`src/rtl/serial_tx_mod.sv`:
```
// Serial-link transmitter: frames one parallel word as start bit, data bits
// LSB first, optional even parity, then stop bit. Each bit lasts OVERSAMPLE
// clocks, and a strobe marks the middle of every bit.
//
// Ports:
//   sc_clk_ctrl  in   link clock, rising edge
//   reset        in   synchronous, active-high reset
//   tx_data      in   word to send, captured at accept
//   tx_start     in   send request, accepted whenever tx_busy=0
//   tx_busy      out  high from the accept edge through the last stop-bit cycle
//   tx_done      out  one-cycle pulse right after the stop bit
//   S_data_out   out  serial line, idles high
//   sample_phase out  one-clock strobe at bit-counter value OVERSAMPLE/2
module serial_tx_mod #(
  parameter int unsigned DATA_BITS  = 8,
  parameter int unsigned OVERSAMPLE = 8,
  parameter int unsigned PARITY_EN  = 0
) (
  input  logic                 sc_clk_ctrl,
  input  logic                 reset,
  input  logic [DATA_BITS-1:0] tx_data,
  input  logic                 tx_start,
  output logic                 tx_busy,
  output logic                 tx_done,
  output logic                 S_data_out,
  output logic                 sample_phase
);

  localparam int unsigned CNT_W = $clog2(OVERSAMPLE);
  localparam int unsigned IDX_W = (DATA_BITS > 1) ? $clog2(DATA_BITS) : 1;
  localparam logic [CNT_W-1:0] CNT_LAST = CNT_W'(OVERSAMPLE - 1);
  localparam logic [CNT_W-1:0] CNT_MID  = CNT_W'(OVERSAMPLE / 2);
  localparam logic [IDX_W-1:0] IDX_LAST = IDX_W'(DATA_BITS - 1);

  typedef enum logic [2:0] {
    S_IDLE,
    S_START,
    S_DATA,
    S_PARITY,
    S_STOP
  } state_e;

  state_e               state_q, state_d;
  logic [CNT_W-1:0]     cnt_q, cnt_d;
  logic [IDX_W-1:0]     idx_q, idx_d;
  logic [DATA_BITS-1:0] shift_q, shift_d;
  logic                 par_q, par_d;
  logic                 line_q, line_d;
  logic                 busy_q, busy_d;
  logic                 done_q, done_d;
  logic                 phase_q, phase_d;
  logic                 bit_end;

  // Next-state logic; outputs are derived from the next state so the
  // registered line already reflects the state being entered.
  always_comb begin
    state_d = state_q;
    cnt_d   = cnt_q + CNT_W'(1);
    idx_d   = idx_q;
    shift_d = shift_q;
    par_d   = par_q;
    done_d  = 1'b0;
    bit_end = (cnt_q == CNT_LAST);

    case (state_q)
      S_IDLE: begin
        cnt_d = '0;
        idx_d = '0;
        if (tx_start) begin
          shift_d = tx_data;
          par_d   = ^tx_data;
          state_d = S_START;
        end
      end
      S_START: begin
        if (bit_end) state_d = S_DATA;
      end
      S_DATA: begin
        if (bit_end) begin
          shift_d = shift_q >> 1;
          if (idx_q == IDX_LAST) begin
            idx_d   = '0;
            state_d = (PARITY_EN != 0) ? S_PARITY : S_STOP;
          end else begin
            idx_d = idx_q + IDX_W'(1);
          end
        end
      end
      S_PARITY: begin
        if (bit_end) state_d = S_STOP;
      end
      S_STOP: begin
        if (bit_end) begin
          state_d = S_IDLE;
          done_d  = 1'b1;
        end
      end
      default: state_d = S_IDLE;
    endcase

    case (state_d)
      S_START:  line_d = 1'b0;
      S_DATA:   line_d = shift_d[0];
      S_PARITY: line_d = par_d;
      default:  line_d = 1'b1;
    endcase

    busy_d  = (state_d != S_IDLE);
    phase_d = (state_d != S_IDLE) && (cnt_d == CNT_MID);
  end

  // State and output registers
  always_ff @(posedge sc_clk_ctrl) begin
    if (reset) begin
      state_q <= S_IDLE;
      cnt_q   <= '0;
      idx_q   <= '0;
      shift_q <= '0;
      par_q   <= 1'b0;
      line_q  <= 1'b1;
      busy_q  <= 1'b0;
      done_q  <= 1'b0;
      phase_q <= 1'b0;
    end else begin
      state_q <= state_d;
      cnt_q   <= cnt_d;
      idx_q   <= idx_d;
      shift_q <= shift_d;
      par_q   <= par_d;
      line_q  <= line_d;
      busy_q  <= busy_d;
      done_q  <= done_d;
      phase_q <= phase_d;
    end
  end

  assign S_data_out   = line_q;
  assign tx_busy      = busy_q;
  assign tx_done      = done_q;
  assign sample_phase = phase_q;

endmodule

```
`config.mk`:
```
export PLATFORM = ihp-sg13g2
export DESIGN_NAME = serial_tx_mod
export DESIGN_NICKNAME = d
export VERILOG_FILES = /design/src/rtl/serial_tx_mod.sv
export SDC_FILE = /design/constraint.sdc
export NUM_CORES = 1
export LEC_CHECK = 0
export ABC_AREA = 1
export BUFFER_PORTS_ARGS = -buffer_cell sg13g2_buf_2
export CORE_AREA = 18 18 81 84
export CTS_CLUSTER_DIAMETER = 150
export DETAILED_ROUTE_END_ITERATION = 12
export DIE_AREA = 0 0 99 102
export PLACE_DENSITY = 0.76
export SYNTH_ARGS = -nofsm -noshare
export SYNTH_HDL_FRONTEND = slang
export SYNTH_SLANG_ARGS = --single-unit
```
`constraint.sdc`:
```
create_clock -name sc_clk_ctrl -period 2.32 [get_ports sc_clk_ctrl]
set_input_delay 0.58 -clock sc_clk_ctrl [delete_from_list [all_inputs] [get_ports sc_clk_ctrl]]
set_output_delay 0.58 -clock sc_clk_ctrl [all_outputs]
set_load 0.05 [all_outputs]
```
`ihp-sg13g2_excerpts/config.mk`:
```
# Excerpt of ihp-sg13g2/config.mk
# The design's config.mk overrides what is set with ?=.
export DONT_USE_CELLS += \
sg13g2_lgcp_1 \
sg13g2_sighold \
sg13g2_slgcp_1 \
sg13g2_dfrbp_2
export IO_PLACER_V ?= Metal2
export IO_PLACER_H ?= Metal3
export MIN_ROUTING_LAYER    ?= Metal2
export MAX_ROUTING_LAYER    ?= Metal5
```
`ihp-sg13g2_excerpts/tech.lef`:
```
# Excerpt of ihp-sg13g2/lef/sg13g2_tech.lef
LAYER Metal2
  TYPE ROUTING ;
  DIRECTION VERTICAL ;
  PITCH 0.48 ;
  WIDTH 0.20 ;
END Metal2
LAYER Metal3
  TYPE ROUTING ;
  DIRECTION HORIZONTAL ;
  PITCH 0.42 ;
  WIDTH 0.20 ;
END Metal3
LAYER Metal4
  TYPE ROUTING ;
  DIRECTION VERTICAL ;
  PITCH 0.48 ;
  WIDTH 0.20 ;
END Metal4
LAYER Metal5
  TYPE ROUTING ;
  DIRECTION HORIZONTAL ;
  PITCH 0.42 ;
  WIDTH 0.20 ;
END Metal5
# Excerpt of ihp-sg13g2/lef/sg13g2_stdcell.lef
SITE CoreSite
  CLASS CORE ;
  SIZE 0.48 BY 3.78 ;
END CoreSite
```
`ihp-sg13g2_excerpts/setRC.tcl`:
```
# Excerpt of ihp-sg13g2/setRC.tcl
# kohm/um and pF/um, for estimates until the routed wires are extracted.
set_layer_rc -layer Metal2 -resistance 2.53519E-03 -capacitance 1.69121E-04
set_layer_rc -layer Metal3 -resistance 1.54329E-03 -capacitance 1.82832E-04
set_layer_rc -layer Metal4 -resistance 6.31424E-04 -capacitance 1.66454E-04
set_layer_rc -layer Metal5 -resistance 6.84051E-04 -capacitance 8.57431E-05
set_wire_rc -signal -resistance 2.07259E-03 -capacitance 1.73072E-04
set_wire_rc -clock -resistance 2.48603E-03 -capacitance 1.44812E-04
```
`ihp-sg13g2_excerpts/cells.lib`:
```
/* An excerpt, not the whole library; the values are those that the flow read. It holds, for a
   selection of cell families, the type with the most instances after synthesis (run 1). It also
   covers part of the worst setup path after synthesis (run 1). Some of that path's arcs have their
   delay table, in full. Further tables are examples, with their first few index points only.
   Everything else is left out. */
/* ihp-sg13g2/lib/sg13g2_stdcell_typ_1p20V_25C.lib */
library (sg13g2_stdcell_typ_1p20V_25C) {
  delay_model : table_lookup;
  capacitive_load_unit (1,pf);
  leakage_power_unit : "1pW";
  time_unit : "1ns";
  voltage_unit : "1V";
  input_threshold_pct_fall : 50;
  input_threshold_pct_rise : 50;
  nom_temperature : 25;
  nom_voltage : 1.2;
  output_threshold_pct_fall : 50;
  output_threshold_pct_rise : 50;
  slew_lower_threshold_pct_fall : 20;
  slew_lower_threshold_pct_rise : 20;
  slew_upper_threshold_pct_fall : 80;
  slew_upper_threshold_pct_rise : 80;
  operating_conditions (sg13g2_stdcell_typ_1p20V_25C) {
    process : 1;
    temperature : 25;
    voltage : 1.2;
  }
  power_lut_template (POWER_7x7ds1) {
    variable_1 : input_transition_time;
    variable_2 : total_output_net_capacitance;
  }
  lu_table_template (TIMING_DELAY_7x7ds1) {
    variable_1 : input_net_transition;
    variable_2 : total_output_net_capacitance;
  }
  power_lut_template (passive_POWER_7x1ds1) {
    variable_1 : input_transition_time;
  }
  cell (sg13g2_a21oi_2) {
    area : 14.5152;
    pin (Y) {
      direction : "output";
      function : "!((A1*A2)+B1)";
      max_capacitance : 0.6;
      timing () {
        related_pin : "A1";
        timing_sense : negative_unate;
        timing_type : combinational;
        cell_rise (TIMING_DELAY_7x7ds1) {
          index_1 ("0.0186, 0.0966, 0.174, 0.3294, 0.6408, 1.263, 2.5074");
          index_2 ("0.001, 0.0468, 0.078, 0.1296, 0.216, 0.36, 0.6");
          values ( \
            "0.0426892, 0.17852, 0.269002, 0.418546, 0.668609, 1.08553, 1.78121", \
            "0.0672979, 0.210893, 0.301835, 0.45173, 0.702437, 1.11971, 1.81559", \
            "0.0802396, 0.238021, 0.330107, 0.480263, 0.7311, 1.14825, 1.84389", \
            "0.0951889, 0.285704, 0.384, 0.537452, 0.789222, 1.20678, 1.90207", \
            "0.110399, 0.361723, 0.476112, 0.64425, 0.905577, 1.32634, 2.02224", \
            "0.124845, 0.46811, 0.612654, 0.813549, 1.10723, 1.55231, 2.25791", \
            "0.1438, 0.608124, 0.804323, 1.06648, 1.4228, 1.93615, 2.69882" \
          );
        }
      }
    }
    pin (A1) {
      direction : "input";
      capacitance : 0.00581304;
      rise_capacitance : 0.00575811;
      fall_capacitance : 0.00586796;
    }
    pin (A2) {
      direction : "input";
      capacitance : 0.00608028;
      rise_capacitance : 0.00617136;
      fall_capacitance : 0.0059892;
    }
    pin (B1) {
      direction : "input";
      capacitance : 0.00564011;
      rise_capacitance : 0.00578165;
      fall_capacitance : 0.00549856;
    }
  }
  cell (sg13g2_dfrbpq_1) {
    area : 48.9888;
    cell_leakage_power : 510.516;
    pin (Q) {
      direction : "output";
      function : "IQ";
      max_capacitance : 0.3;
    }
    pin (CLK) {
      direction : "input";
      capacitance : 0.00276968;
      rise_capacitance : 0.00296935;
      fall_capacitance : 0.00253673;
      internal_power () {
        rise_power (passive_POWER_7x1ds1) {
          index_1 ("0.0186, 0.0966, 0.174");
          values ( \
            "0.0110468, 0.0106605, 0.0106869" \
          );
        }
      }
    }
    pin (D) {
      direction : "input";
      capacitance : 0.00141962;
      rise_capacitance : 0.00140953;
      fall_capacitance : 0.00142972;
    }
    pin (RESET_B) {
      direction : "input";
      capacitance : 0.00508666;
      rise_capacitance : 0.00509659;
      fall_capacitance : 0.00507838;
    }
    ff (IQ,IQN) {
      clear : "RESET_B'";
      clocked_on : "CLK";
      next_state : "D";
    }
  }
  cell (sg13g2_nand2_1) {
    area : 7.2576;
    cell_leakage_power : 81.2456;
    pin (Y) {
      direction : "output";
      function : "!(A*B)";
      max_capacitance : 0.3;
      timing () {
        related_pin : "B";
        timing_sense : negative_unate;
        timing_type : combinational;
        cell_rise (TIMING_DELAY_7x7ds1) {
          index_1 ("0.0186, 0.0966, 0.174, 0.3294, 0.6408, 1.263, 2.5074");
          index_2 ("0.001, 0.0234, 0.039, 0.0648, 0.108, 0.18, 0.3");
          values ( \
            "0.0264791, 0.090237, 0.133536, 0.204924, 0.324401, 0.523744, 0.855106", \
            "0.0522366, 0.133473, 0.178013, 0.249646, 0.36911, 0.568743, 0.899858", \
            "0.0659379, 0.1681, 0.217453, 0.29175, 0.411651, 0.610547, 0.942475", \
            "0.0840519, 0.222351, 0.284003, 0.369849, 0.497313, 0.699015, 1.03054", \
            "0.106256, 0.301444, 0.384298, 0.495999, 0.649235, 0.869541, 1.20945", \
            "0.131124, 0.403961, 0.522651, 0.673976, 0.877915, 1.15026, 1.53505", \
            "0.154918, 0.530652, 0.699457, 0.919187, 1.20134, 1.57142, 2.06205" \
          );
        }
      }
      internal_power () {
        related_pin : "B";
        rise_power (POWER_7x7ds1) {
          index_1 ("0.0186, 0.0966, 0.174");
          index_2 ("0.001, 0.0234, 0.039");
          values ( \
            "0.00191815, 0.00206323, 0.00203896", \
            "0.00176814, 0.00192937, 0.00193448", \
            "0.00188254, 0.00186873, 0.00190522" \
          );
        }
      }
    }
    pin (A) {
      direction : "input";
      capacitance : 0.00288593;
      rise_capacitance : 0.00292764;
      fall_capacitance : 0.00284422;
    }
    pin (B) {
      direction : "input";
      capacitance : 0.00297812;
      rise_capacitance : 0.00309603;
      fall_capacitance : 0.0028602;
    }
  }
  cell (sg13g2_nor2_1) {
    area : 7.2576;
    cell_leakage_power : 82.9235;
    pin (Y) {
      direction : "output";
      function : "!(A+B)";
      max_capacitance : 0.3;
    }
    pin (A) {
      direction : "input";
      capacitance : 0.00304068;
      rise_capacitance : 0.00301218;
      fall_capacitance : 0.00306918;
    }
    pin (B) {
      direction : "input";
      capacitance : 0.00291906;
      rise_capacitance : 0.00299277;
      fall_capacitance : 0.00284534;
    }
  }
  cell (sg13g2_nor2b_2) {
    area : 12.7008;
    pin (Y) {
      direction : "output";
      function : "!(A+!B_N)";
      max_capacitance : 0.6;
      timing () {
        related_pin : "B_N";
        timing_sense : positive_unate;
        timing_type : combinational;
        cell_rise (TIMING_DELAY_7x7ds1) {
          index_1 ("0.0186, 0.0966, 0.174, 0.3294, 0.6408, 1.263, 2.5074");
          index_2 ("0.001, 0.0468, 0.078, 0.1296, 0.216, 0.36, 0.6");
          values ( \
            "0.0785573, 0.213982, 0.30378, 0.452294, 0.700361, 1.11411, 1.80351", \
            "0.116584, 0.252127, 0.34221, 0.490906, 0.739416, 1.15316, 1.84362", \
            "0.14183, 0.278166, 0.368214, 0.51686, 0.765546, 1.17908, 1.86885", \
            "0.178896, 0.316831, 0.406917, 0.555457, 0.803968, 1.21797, 1.90772", \
            "0.230183, 0.372619, 0.462722, 0.611102, 0.859727, 1.27363, 1.96328", \
            "0.299348, 0.451771, 0.541562, 0.690273, 0.938432, 1.35275, 2.04218", \
            "0.39223, 0.563752, 0.653312, 0.801278, 1.05065, 1.46385, 2.15312" \
          );
        }
      }
    }
    pin (A) {
      direction : "input";
      capacitance : 0.00567165;
      rise_capacitance : 0.00582798;
      fall_capacitance : 0.00551533;
    }
    pin (B_N) {
      direction : "input";
      capacitance : 0.00268047;
      rise_capacitance : 0.00272502;
      fall_capacitance : 0.00263592;
    }
  }
}
```
Use of the excerpt's cells after synthesis (run 1)
{ "synth_cells_by_type": {"columns": ["cell", "count", "area_um2"], "rows": [
  ["dfrbpq_1", 22, 1077.8],
  ["nand2_1", 18, 130.6],
  ["nor2_1", 13, 94.3],
  ["a21oi_2", 3, 43.5],
  ["nor2b_2", 2, 25.4],
  ["types not in the excerpt (20)", 72, 705.5],
  ["all cells", 130, 2077.2]
]} }

Cell delays on the worst setup path before layout (run 1)
No wires, ideal clock.
{ "synth_launch": {"kind": "input -> register", "port_arrival_ns": 0.5800} }
{ "synth_arcs": {"columns": ["cell", "arc", "edges", "in_slew_ns", "fanout", "output_load_pF", "cell_delay_ns"], "rows": [
  ["nor2b_2", "B_N->Y", "rise->rise", 0.0000, 3, 0.0126, 0.1037],
  ["buf_4", "A->X", "rise->rise", 0.0844, 10, 0.0332, 0.1327],
  ["a21oi_2", "A2->Y", "rise->fall", 0.0518, 2, 0.0089, 0.0701],
  ["a21oi_2", "A1->Y", "fall->rise", 0.0486, 1, 0.0058, 0.0666],
  ["nor2_2", "A->Y", "rise->fall", 0.0578, 1, 0.0029, 0.0393],
  ["nand2_1", "B->Y", "fall->rise", 0.0234, 1, 0.0014, 0.0292]
]} }
{ "synth_capture": {"arrival_time_ns": 1.0216, "t_required_ns": 2.2032, "path_slack_ns": 1.1816} }

==> reports/metrics.csv, run 1 <==
stage;metric;value;unit
clock_network;h-tree-depth;2;
logic_synthesis;synth.area.top_cells;dfrbpq_1 52%, nand2_1 6.3%, a21oi_1 5.2%;
critical_path;end_kind;flip-flop;
timing;period_share;0.5465;
global_route;antenna_found_initial;0;
floorplanning;coreArea;4010;µm²
logic_synthesis;synth_flop_cell;dfrbpq_1;
logic_synthesis;synth_warnings;1;
global_route;gr-total-overflow;0;
clock_network;cts_sinks;22;
logic_synthesis;avgSynthCellArea;15.98;µm²
layout;multi_input_area;878.2;µm²
critical_path;critPathKind;input pin to flip-flop;
placed_design;dp_hpwl;2534;µm
timing;worst_pin_slew;164.5;ps
run_status;status;completed;
global_route;grt_pass1_vias;894;
floorplanning;taps;0;
logic_synthesis;synth_cells;130;
logic_synthesis;syn_area;2077;µm²
power;power_density;298.8;nW/µm²
logic_synthesis;synth_seq_cells;22;
timing;drv_fanout;0;
clock_network;post-cts-setup-buffer-count;0;
floorplanning;chipWidth;99;µm
logic_synthesis;yosysTopAreaCellShare;0.5188;
floorplanning;std_cell_rows;17;
layout;design_area;2413;µm²
logic_synthesis;ys_top_cells_by_count;22 x dfrbpq_1, 18 x nand2_1, 13 x nor2_1;
timing;fmax;788.7;MHz
layout;n_antenna_cell;0;
clock_network;cts-hold-fix-buffers;0;
floorplanning;fp.dieArea;10100;µm²
route;viasPerCell;5.266;
global_route;grt.total_usage;0.04777;
timing;setup_viol_count_final;0;
layout;nets;184;
power;peakVddDrop;2.336;mV
clock_network;clock_latency;200;ps
route;wl_per_cell;17.99;µm
timing;max_slew_margin;0.9344;
timing;rsz0062_at_grt;no;
route;wl;3113;µm
clock_network;cts_resized;0;
clock_network;clk_path_buf_depth;2;
layout;area_growth;16.16;%
timing;clock_skew;9.390;ps
route;drt_iter0_markers;51;
timing;fin_crit;1268;ps
route;drt.antenna.violating_nets;0;
critical_path;required;2400;ps
logic_synthesis;synthDistinctLibCells;25;
layout;fin_util;0.6018;
timing;hold_violations;0;
placed_design;place.gp.congestion;0.4718;
layout;regArea;1078;µm²
layout;fillers;223;
route;drc;0;
global_route;grt_start_max_net_pins;9;
min_path;hold_path.class;flip-flop to flip-flop;
clock_network;cts_buffers;5;
critical_path;startpoint_type;input pin;
logic_synthesis;yosysTopAreaCell;dfrbpq_1;
global_route;grt_first_pass_wirelength;5234;µm
clock_network;cts-root-buf;buf_2;
placed_design;port_buffers;14;
floorplanning;start_util;0.5181;
logic_synthesis;seq_area_frac_synth;0.5188;
clock_network;cts_tree;built;
floorplanning;die_h;102;µm
route;via_count;911;
floorplanning;io_pins;15;
run;drv_cap;0;
power;leakage;107.0;nW
timing;setup-tns-final;0;ps
layout;drive_gt1_frac;0.2081;
placed_design;post_dp_cell_area;2357;µm²
critical_path;worstPathArrival;1350;ps
clock_network;path_clk_slew;60;ps
critical_path;critPathMaxFanout;8;
logic_synthesis;yosys.cell_count.top_type;dfrbpq_1;
timing;drv_slew;0;
route;drt_pass1_iterations;4;
-- power by group --
group          switching, W  internal [W]
clock network     0.0000771     0.0000456
registers        0.00000491      0.000527
logic             0.0000408     0.0000260
total              0.000123      0.000598
-- critical path, cell delays in order --
cell     delay, ps
buf_2           50
nor2b_2        160
buf_1          200
nor2_2         130
nand2_2         60
a21oi_2         60
nor2_2          60
nand2_1         50
-- cell type report --
class	instances	area share
sequential	22	0.4466
clock inverter	2	0.004511
inverter	15	0.03835
timing repair buffer	17	0.06165
clock buffer	5	0.01880
tie	22	0.06617
multi-input combinational	90	0.3639
-- metal layers --
layer,vias up,global-route usage,wire (µm)
Metal5,-,0,0
Metal4,0,0.001410,97
Metal3,23,0.07284,1359
Metal2,383,0.1218,1656
Metal1,505,-,-
-- cell families after synthesis --
kind of cell / after synthesis / share of synthesized area
other: 1 / 0.003494
XOR/XNOR: 9 / 0.06289
AO/OA/AOI/OAI: 25 / 0.1230
flip-flops: 22 / 0.5188
buffers and inverters: 17 / 0.05503
AND/OR/NAND/NOR: 56 / 0.2367
-- path summary, 6_finish.rpt --
path	cells past startpoint	from	end	slack (ps)
min reg2reg	1	cnt_q[0]$_SDFF_PP0_	cnt_q[0]$_SDFF_PP0_	300
max reg2reg	9	state_q[1]$_SDFF_PP0_	S_data_out$_SDFF_PP1_	1060
max	8	tx_start	S_data_out$_SDFF_PP1_	1050
min	1	cnt_q[0]$_SDFF_PP0_	cnt_q[0]$_SDFF_PP0_	300
-- stage by stage --
step	std cells	total power [W]	hold WS [ps]	worst slack (ps)
2_1_floorplan	151	0.0005873	257.8	1182
3_3_place_gp	166	0.0006055	272.3	888.2
3_5_place_dp	166	0.0006072	285.8	850.9
4_1_cts	173	0.0007252	305.0	1054
5_1_grt	173	0.0007523	322.8	889.6
6_report	173	0.0007211	296.6	1052
-- layout by cell type, fill, tap and decap left out --
| master | n |
|---|---|
| dfrbpq_1 | 22 |
| tiehi | 22 |
| buf_2 | 19 |
| nand2_1 | 18 |
| inv_1 | 13 |
| nor2_1 | 13 |
| a21oi_1 | 12 |
| a22oi_1 | 7 |
| xnor2_1 | 6 |
| nor3_1 | 5 |
| nand3_1 | 4 |
| nand2_2 | 4 |
| inv_2 | 3 |
| o21ai_1 | 3 |
| a21oi_2 | 3 |
| xor2_1 | 3 |
| buf_1 | 3 |
| nor2b_2 | 2 |
| nor3_2 | 2 |
| nor2_2 | 2 |
| and3_1 | 2 |
| nor2b_1 | 2 |
| inv_4 | 1 |
| and2_1 | 1 |
| or2_1 | 1 |
-- registers in the layout, summed over array words and instances, names as in the netlist, 3 cells and up --
register / cells
cnt_q: 3
shift_q: 8
idx_q: 3
state_q: 3
No activity file was read; power rests on OpenSTA's default activity.
==> inputs of run 2 (changes only) <==
Settings changed: ABC_AREA 1 to 0, CORE_AREA 18 18 81 84 to unset, CORE_UTILIZATION set to 51, DIE_AREA 0 0 99 102 to unset.
Clock period 2.32 ns to 1 ns, I/O delays scaled along.
==> run 2 against run 1 <==
Effect of this change:
- power is 130% higher
- final area up 9.1%
- clock skew decreased by 3.3 ps
- sequential cell count stayed put
- setup slack worse by 1000 ps
- clock power rose by 130%
- global-route usage up 1.0 points
- synthesized cell count unchanged
- sequential share of layout area down 3.4 points
- largest cell class unchanged
- synthesized area grew 4.1%
==> reports/metrics.csv, run 2 <==
stage;metric;value;unit
run_status;status;completed;
timing;clock_skew;6.044;ps
run;drv_cap;0;
global_route;grt_start_max_net_pins;9;
timing;setup-tns-final;0;ps
logic_synthesis;synth-simple-area-share;0.2173;
layout;top_register;shift_q;
min_path;holdPathStages;2;
critical_path;startpoint_type;flip-flop;
global_route;grt_first_pass_wirelength;6220;µm
layout;drive_gt1_frac;0.1935;
logic_synthesis;synth_xor_area_frac;0.07384;
power;internal_power;0.001398;W
power;p_clk_frac;0.170;
placed_design;port_buffers;14;
power;leakage;91.01;nW
critical_path;timing.rr.start;state_q[1]$_SDFF_PP0_;
timing;fin_crit;968.4;ps
logic_synthesis;synth-compound-area-share;0.1349;
clock_network;cts_tree;built;
critical_path;r2r-end;S_data_out$_SDFF_PP1_;
logic_synthesis;yosys.cell_count.top_type;dfrbpq_1;
logic_synthesis;syn_area;2163;µm²
critical_path;r2r_cells;5;
floorplanning;fp.dieArea;10020;µm²
route;viasPerCell;5.758;
route;drc;0;
layout;multi_input_area;956.2;µm²
power;combPwrFrac;0.095;
logic_synthesis;synth_mux_area_frac;0.008390;
clock_network;cts-hold-fix-buffers;0;
timing;worst_pin_slew;206.6;ps
global_route;grt_pass1_vias;1064;
layout;finalNonFillerCells;186;
global_route;antenna_found_initial;0;
critical_path;critPathMaxFanout;6;
logic_synthesis;yosysTopAreaCellShare;0.4984;
placed_design;post_dp_cell_area;2493;µm²
route;wl;3987;µm
critical_path;required;1070;ps
layout;area_growth;21.73;%
layout;design_area;2633;µm²
floorplanning;die_h;100.1;µm
power;peakVddDrop;4.774;mV
timing;rsz0062_at_grt;yes;
clock_network;cts-root-buf;buf_2;
floorplanning;chipWidth;100.1;µm
timing;period_share;0.9684;
layout;nets;197;
layout;fillers;202;
global_route;grt.total_usage;0.05813;
timing;hold_violations;0;
layout;n_antenna_cell;0;
critical_path;reg2reg_slack;30;ps
critical_path;end_kind;flip-flop;
layout;mostFrequentLayoutCells;22 x tiehi, 21 x buf_2, 18 x dfrbpq_1, 14 x a21oi_1, 14 x buf_1;
timing;drv_slew;0;
power;power_density;640.1;nW/µm²
logic_synthesis;synth_comb_area_leader;simple AND/OR/NAND/NOR gates;
logic_synthesis;synth_flop_cell;dfrbpq_1;
layout;regArea;1085;µm²
timing;setup_viol_count_final;0;
clock_network;clk_path_buf_depth;2;
floorplanning;taps;0;
placed_design;dp_hpwl;2986;µm
route;drt_pass1_iterations;4;
floorplanning;start_util;0.5519;
min_path;whs_endpoint;state_q[2]$_SDFF_PP0_;
logic_synthesis;ys_top_cells_by_count;22 x dfrbpq_1, 14 x a21oi_1, 10 x nand3_1, 10 x nor2_1, 10 x xnor2_1;
clock_network;path_clk_slew;60;ps
route;drt_iter0_markers;118;
floorplanning;coreArea;3919;µm²
power;switching_share;0.1701;
logic_synthesis;synth.area.top_cells;dfrbpq_1 50%, xnor2_1 6.7%, a21oi_1 5.9%;
min_path;hp-start;reset;
route;wl_per_cell;21.44;µm
logic_synthesis;yosysTopAreaCell;dfrbpq_1;
critical_path;worstPathArrival;1040;ps
layout;largest_register_ff_count;8;
logic_synthesis;synth_warnings;1;
power;p_sw;0.0002867;W
floorplanning;io_pins;15;
clock_network;clock_latency;200;ps
timing;drv_fanout;0;
logic_synthesis;synth_cells;130;
route;via_count;1071;
logic_synthesis;synth_seq_cells;22;
layout;fin_util;0.6718;
clock_network;cts_buffers;5;
layout;layout_commonest_cell;tiehi;
critical_path;critPathKind;flip-flop to flip-flop;
route;drt.antenna.violating_nets;0;
clock_network;cts_sinks;22;
logic_synthesis;avgSynthCellArea;16.64;µm²
placed_design;place.gp.congestion;0.4836;
clock_network;h-tree-depth;2;
timing;max_slew_margin;0.9176;
logic_synthesis;synthDistinctLibCells;29;
floorplanning;std_cell_rows;16;
timing;fmax;1033;MHz
power;seq_power_share;0.736;
placed_design;dp_cells;174;
global_route;gr-total-overflow;0;
logic_synthesis;seq_area_frac_synth;0.4984;
min_path;hold_path.class;input pin to flip-flop;
-- run 2: cell count changes in the layout (fill, tap and decap cells not counted), sizes merged, moves of 4 or more --
| cell | before | now |
|---|---|---|
| buf | 22 | 40 |
| nand2 | 22 | 7 |
| inv | 17 | 9 |
| nand3 | 4 | 10 |
| nor4 | 0 | 5 |
| nor2 | 15 | 11 |
| o21ai | 3 | 7 |
| xnor2 | 6 | 10 |
-- run 2: per-stage QoR --
step | worst slack [ps] | hold slack [ps] | power [W]
floorplan | 25.56 | 272.4 | 0.001362
global placement | 34.58 | 290.4 | 0.001405
detailed placement | 1.358 | 294.2 | 0.001411
CTS | 1.309 | 218.4 | 0.001689
global route | -44.47 | 208.0 | 0.001752
finish | 31.64 | 222.2 | 0.001685
-- run 2: worst max-delay path by stage --
stage | start | end | slack (ps)
floorplan | cnt_q[0]$_SDFF_PP0_ | S_data_out$_SDFF_PP1_ | 30
global placement | state_q[1]$_SDFF_PP0_ | S_data_out$_SDFF_PP1_ | 30
detailed placement | tx_start | shift_q[5]$_SDFFE_PP0P_ | 1
CTS | state_q[0]$_SDFF_PP0_ | shift_q[5]$_SDFFE_PP0P_ | 1
global route | state_q[1]$_SDFF_PP0_ | S_data_out$_SDFF_PP1_ | -40
finish | state_q[1]$_SDFF_PP0_ | S_data_out$_SDFF_PP1_ | 30
-- run 2: worst max-delay path, stage by stage (launching register included) --
cell and delay [ps]:
dfrbpq_2 210, buf_2 110, nor2_2 100, a21oi_1 100, a221oi_1 220, o21ai_1 100
-- run 2: logic make-up after synthesis --
kind of cell              Yosys count
AOI/OAI and AO/OA                  30
xor gates and xnor gates           11
buffers and inverters              14
DFF                                22
muxes                               1
other                               1
and+or+nand+nor                    51
-- run 2: final cells by class --
class,count,share of cell area
flip-flops and latches,22,0.4121
multi-input cells,93,0.3632
repair buffers,35,0.1282
tie cells,22,0.06065
clock buffers,5,0.01723
inverters,7,0.01447
clock inverters,2,0.004135
-- run 2: what timing repair did --
item | CTS | global route
endpoints found under the setup margin | 1 | 16
setup buffers | 0 | 5
pin swaps | 0 | 5
gates resized for setup | 1 | 8
-- run 2: power by group through the flow --
stage               clock [W]  sequential [W]  combinational [W]
global placement            0         0.00126           0.000148
detailed placement          0         0.00126           0.000152
global route         0.000336         0.00124           0.000177
CTS                  0.000300         0.00124           0.000152
floorplan                   0         0.00126           0.000100
finish               0.000286         0.00124           0.000159
-- run 2: metal layers --
metal | wire (µm) | GRT usage | vias up | part of all wire
Metal3 | 1704 | 0.09118 | 46 | 0.43
Metal4 | 217 | 0.004480 | 3 | 0.054
Metal5 | 13 | 0 | - | 0.0033
Metal2 | 2051 | 0.1439 | 462 | 0.51
Metal1 | - | - | 560 | -
==> inputs of run 3 (changes only) <==
Settings changed: ABC_CLOCK_PERIOD_IN_PS set to 1000, CORE_UTILIZATION 51 to 53, CTS_BUF_LIST set to sg13g2_buf_8, PLACE_DENSITY 0.76 to 0.78.
==> run 3 against run 2 <==
Effect of this change:
- core utilization up 2.9 points
- clock skew fell by 4.4 ps
- fmax rose by 2.9%
- wire length shrank 1.4%
- non-clock buffer count rose by 1
- clock power up 110%
- sequential share of layout area down 0.77 points
- setup slack improved by 27 ps
- power increased by 19%
- sequential cell count unchanged
- worst hold slack improved by 67 ps
- die area decreased by 2.5%
==> reports/metrics.csv, run 3 (synthesis results as in run 2) <==
stage;metric;value;unit
route;dr_wl_metal4;246;µm
critical_path;worstPathArrival;960;ps
route;drc;0;
critical_path;end_kind;flip-flop;
clock_network;clk_path_buf_depth;2;
timing;fmax;1062;MHz
clock_network;cts_sinks;22;
layout;design_area;2687;µm²
timing;max_slew_margin;0.9130;
global_route;gr-total-overflow;0;
critical_path;required;1020;ps
run;drv_cap;0;
floorplanning;taps;0;
timing;clock_skew;1.602;ps
layout;nets;198;
timing;worst_pin_slew;218.1;ps
floorplanning;io_pins;15;
layout;drive_gt1_frac;0.1979;
min_path;hp-start;reset;
critical_path;critPathKind;flip-flop to flip-flop;
critical_path;reg2reg_slack;60;ps
clock_network;cts_tree;built;
route;via_count;1087;
power;peakVddDrop;6.993;mV
critical_path;max_stage_delay;230;ps
critical_path;r2r_cells;4;
route;viasPerCell;5.813;
route;wl_per_cell;21.02;µm
global_route;grt_start_max_net_pins;9;
floorplanning;fp.dieArea;9777;µm²
route;wl_metal3;1564;µm
placed_design;dp_hpwl;3099;µm
layout;mostFrequentLayoutCells;22 x tiehi, 19 x buf_2, 17 x dfrbpq_1, 15 x buf_1, 14 x a21oi_1;
floorplanning;chipWidth;98.88;µm
timing;fin_ws;58.60;ps
placed_design;dp_slack;-3.106;ps
critical_path;cp_num_cells;4;
power;internal_power;0.001679;W
power;switching_share;0.1608;
route;wl;3931;µm
layout;largest_register_ff_count;8;
floorplanning;start_util;0.5644;
layout;fillers;184;
placed_design;port_buffers;14;
route;drt_iter0_markers;130;
timing;setup_viol_count_final;0;
power;leakage;85.76;nW
critical_path;cp_cell_sequence;nand2b_2, nor3_2, a22oi_1, a21oi_1;
route;top_layer_used;Metal4;
critical_path;startpoint_type;flip-flop;
power;p_sw;0.0003218;W
power;seq_power_share;0.626;
critical_path;crit_buf_inv;0;
floorplanning;coreArea;3832;µm²
route;drt_pass1_iterations;4;
global_route;grt.total_usage;0.06165;
floorplanning;std_cell_rows;16;
power;p_clk_frac;0.294;
timing;fin_crit;941.4;ps
layout;top_register;shift_q;
global_route;grt_pass1_vias;1032;
layout;area_growth;24.25;%
power;combPwrFrac;0.080;
route;wl_metal2;2120;µm
global_route;grt_first_pass_wirelength;6444;µm
power;power_density;744.7;nW/µm²
clock_network;clock_latency;140;ps
clock_network;h-tree-depth;2;
timing;drv_fanout;0;
placed_design;post_dp_cell_area;2484;µm²
run_status;status;completed;
critical_path;crit_family;simple AND/OR/NAND/NOR gates;
clock_network;cts-root-buf;buf_8;
clock_network;cts_buffers;5;
timing;period_share;0.9414;
layout;n_antenna_cell;0;
route;drt.antenna.violating_nets;0;
min_path;hold_path.class;input pin to flip-flop;
placed_design;place.gp.congestion;0.5291;
critical_path;critPathMaxFanout;8;
timing;drv_slew;0;
floorplanning;die_h;98.88;µm
layout;layout_commonest_cell;tiehi;
min_path;holdPathStages;2;
timing;hold_violations;0;
critical_path;cpMaxStageDelayCell;dfrbpq_2;
global_route;antenna_found_initial;0;
clock_network;path_clk_slew;30;ps
critical_path;timing.rr.start;state_q[0]$_SDFF_PP0_;
min_path;whs_endpoint;state_q[2]$_SDFF_PP0_;
critical_path;r2r-end;shift_q[2]$_SDFFE_PP0P_;
==> run 3: power by group through the flow <==
| stage | combinational [W] | sequential (W) | clock [W] |
|---|---|---|---|
| after detailed placement | 0.000153 | 0.00126 | 0 |
| after floorplan | 0.000100 | 0.00126 | 0 |
| final | 0.000160 | 0.00125 | 0.000589 |
| after CTS | 0.000154 | 0.00125 | 0.000598 |
| after global placement | 0.000149 | 0.00126 | 0 |
| after global routing | 0.000178 | 0.00125 | 0.000634 |
==> run 3: what timing repair did <==
action	CTS	global route
pin swaps	1	6
hold buffers	0	0
setup endpoints to repair	2	14
setup buffers	0	5
endpoints found under the hold margin	0	0
gates resized for setup	1	13
==> run 3: worst max path at each step <==
stage,to,startpoint,slack (ps)
2_1_floorplan,S_data_out$_SDFF_PP1_,cnt_q[0]$_SDFF_PP0_,30
3_3_place_gp,S_data_out$_SDFF_PP1_,state_q[1]$_SDFF_PP0_,20
3_5_place_dp,state_q[2]$_SDFF_PP0_,cnt_q[1]$_SDFF_PP0_,-3
4_1_cts,S_data_out$_SDFF_PP1_,state_q[1]$_SDFF_PP0_,1
5_1_grt,shift_q[2]$_SDFFE_PP0P_,state_q[0]$_SDFF_PP0_,-10
6_report,shift_q[2]$_SDFFE_PP0P_,state_q[0]$_SDFF_PP0_,60
==> run 3: per-stage QoR <==
step                TNS (ps)  hold slack (ps)  power [W]  utilization  std cells
floorplan                  0            272.4   0.001362            -        151
global placement           0            294.1   0.001406       0.6482        175
detailed placement    -3.106            292.9   0.001412       0.6482        175
CTS                        0            287.3   0.002001       0.6823        182
global route          -12.46            295.3   0.002067       0.7012        187
finish                     0            289.2   0.002001       0.7012        187
==> run 3: worst register-to-register path, stage delays in order (launching register included) <==
cell and delay, ps:
dfrbpq_2 230, nand2b_2 170, nor3_2 220, a22oi_1 120, a21oi_1 90
==> run 3: final cells by class <==
type                       instances  area [µm²]  share of cell area
clock inverter                     2       10.89            0.004051
multi-input combinational         93       954.4              0.3552
tie                               22       159.7             0.05942
timing repair buffer              36       319.3              0.1188
inverter                           7       38.10             0.01418
clock buffer                       5       117.9             0.04389
sequential                        22        1087              0.4045
==> run 3: per-layer routing <==
layer,up-vias,track usage
Metal1,561,-
Metal2,477,0.1684
Metal3,49,0.08394
Metal4,0,0.006160
Metal5,-,0
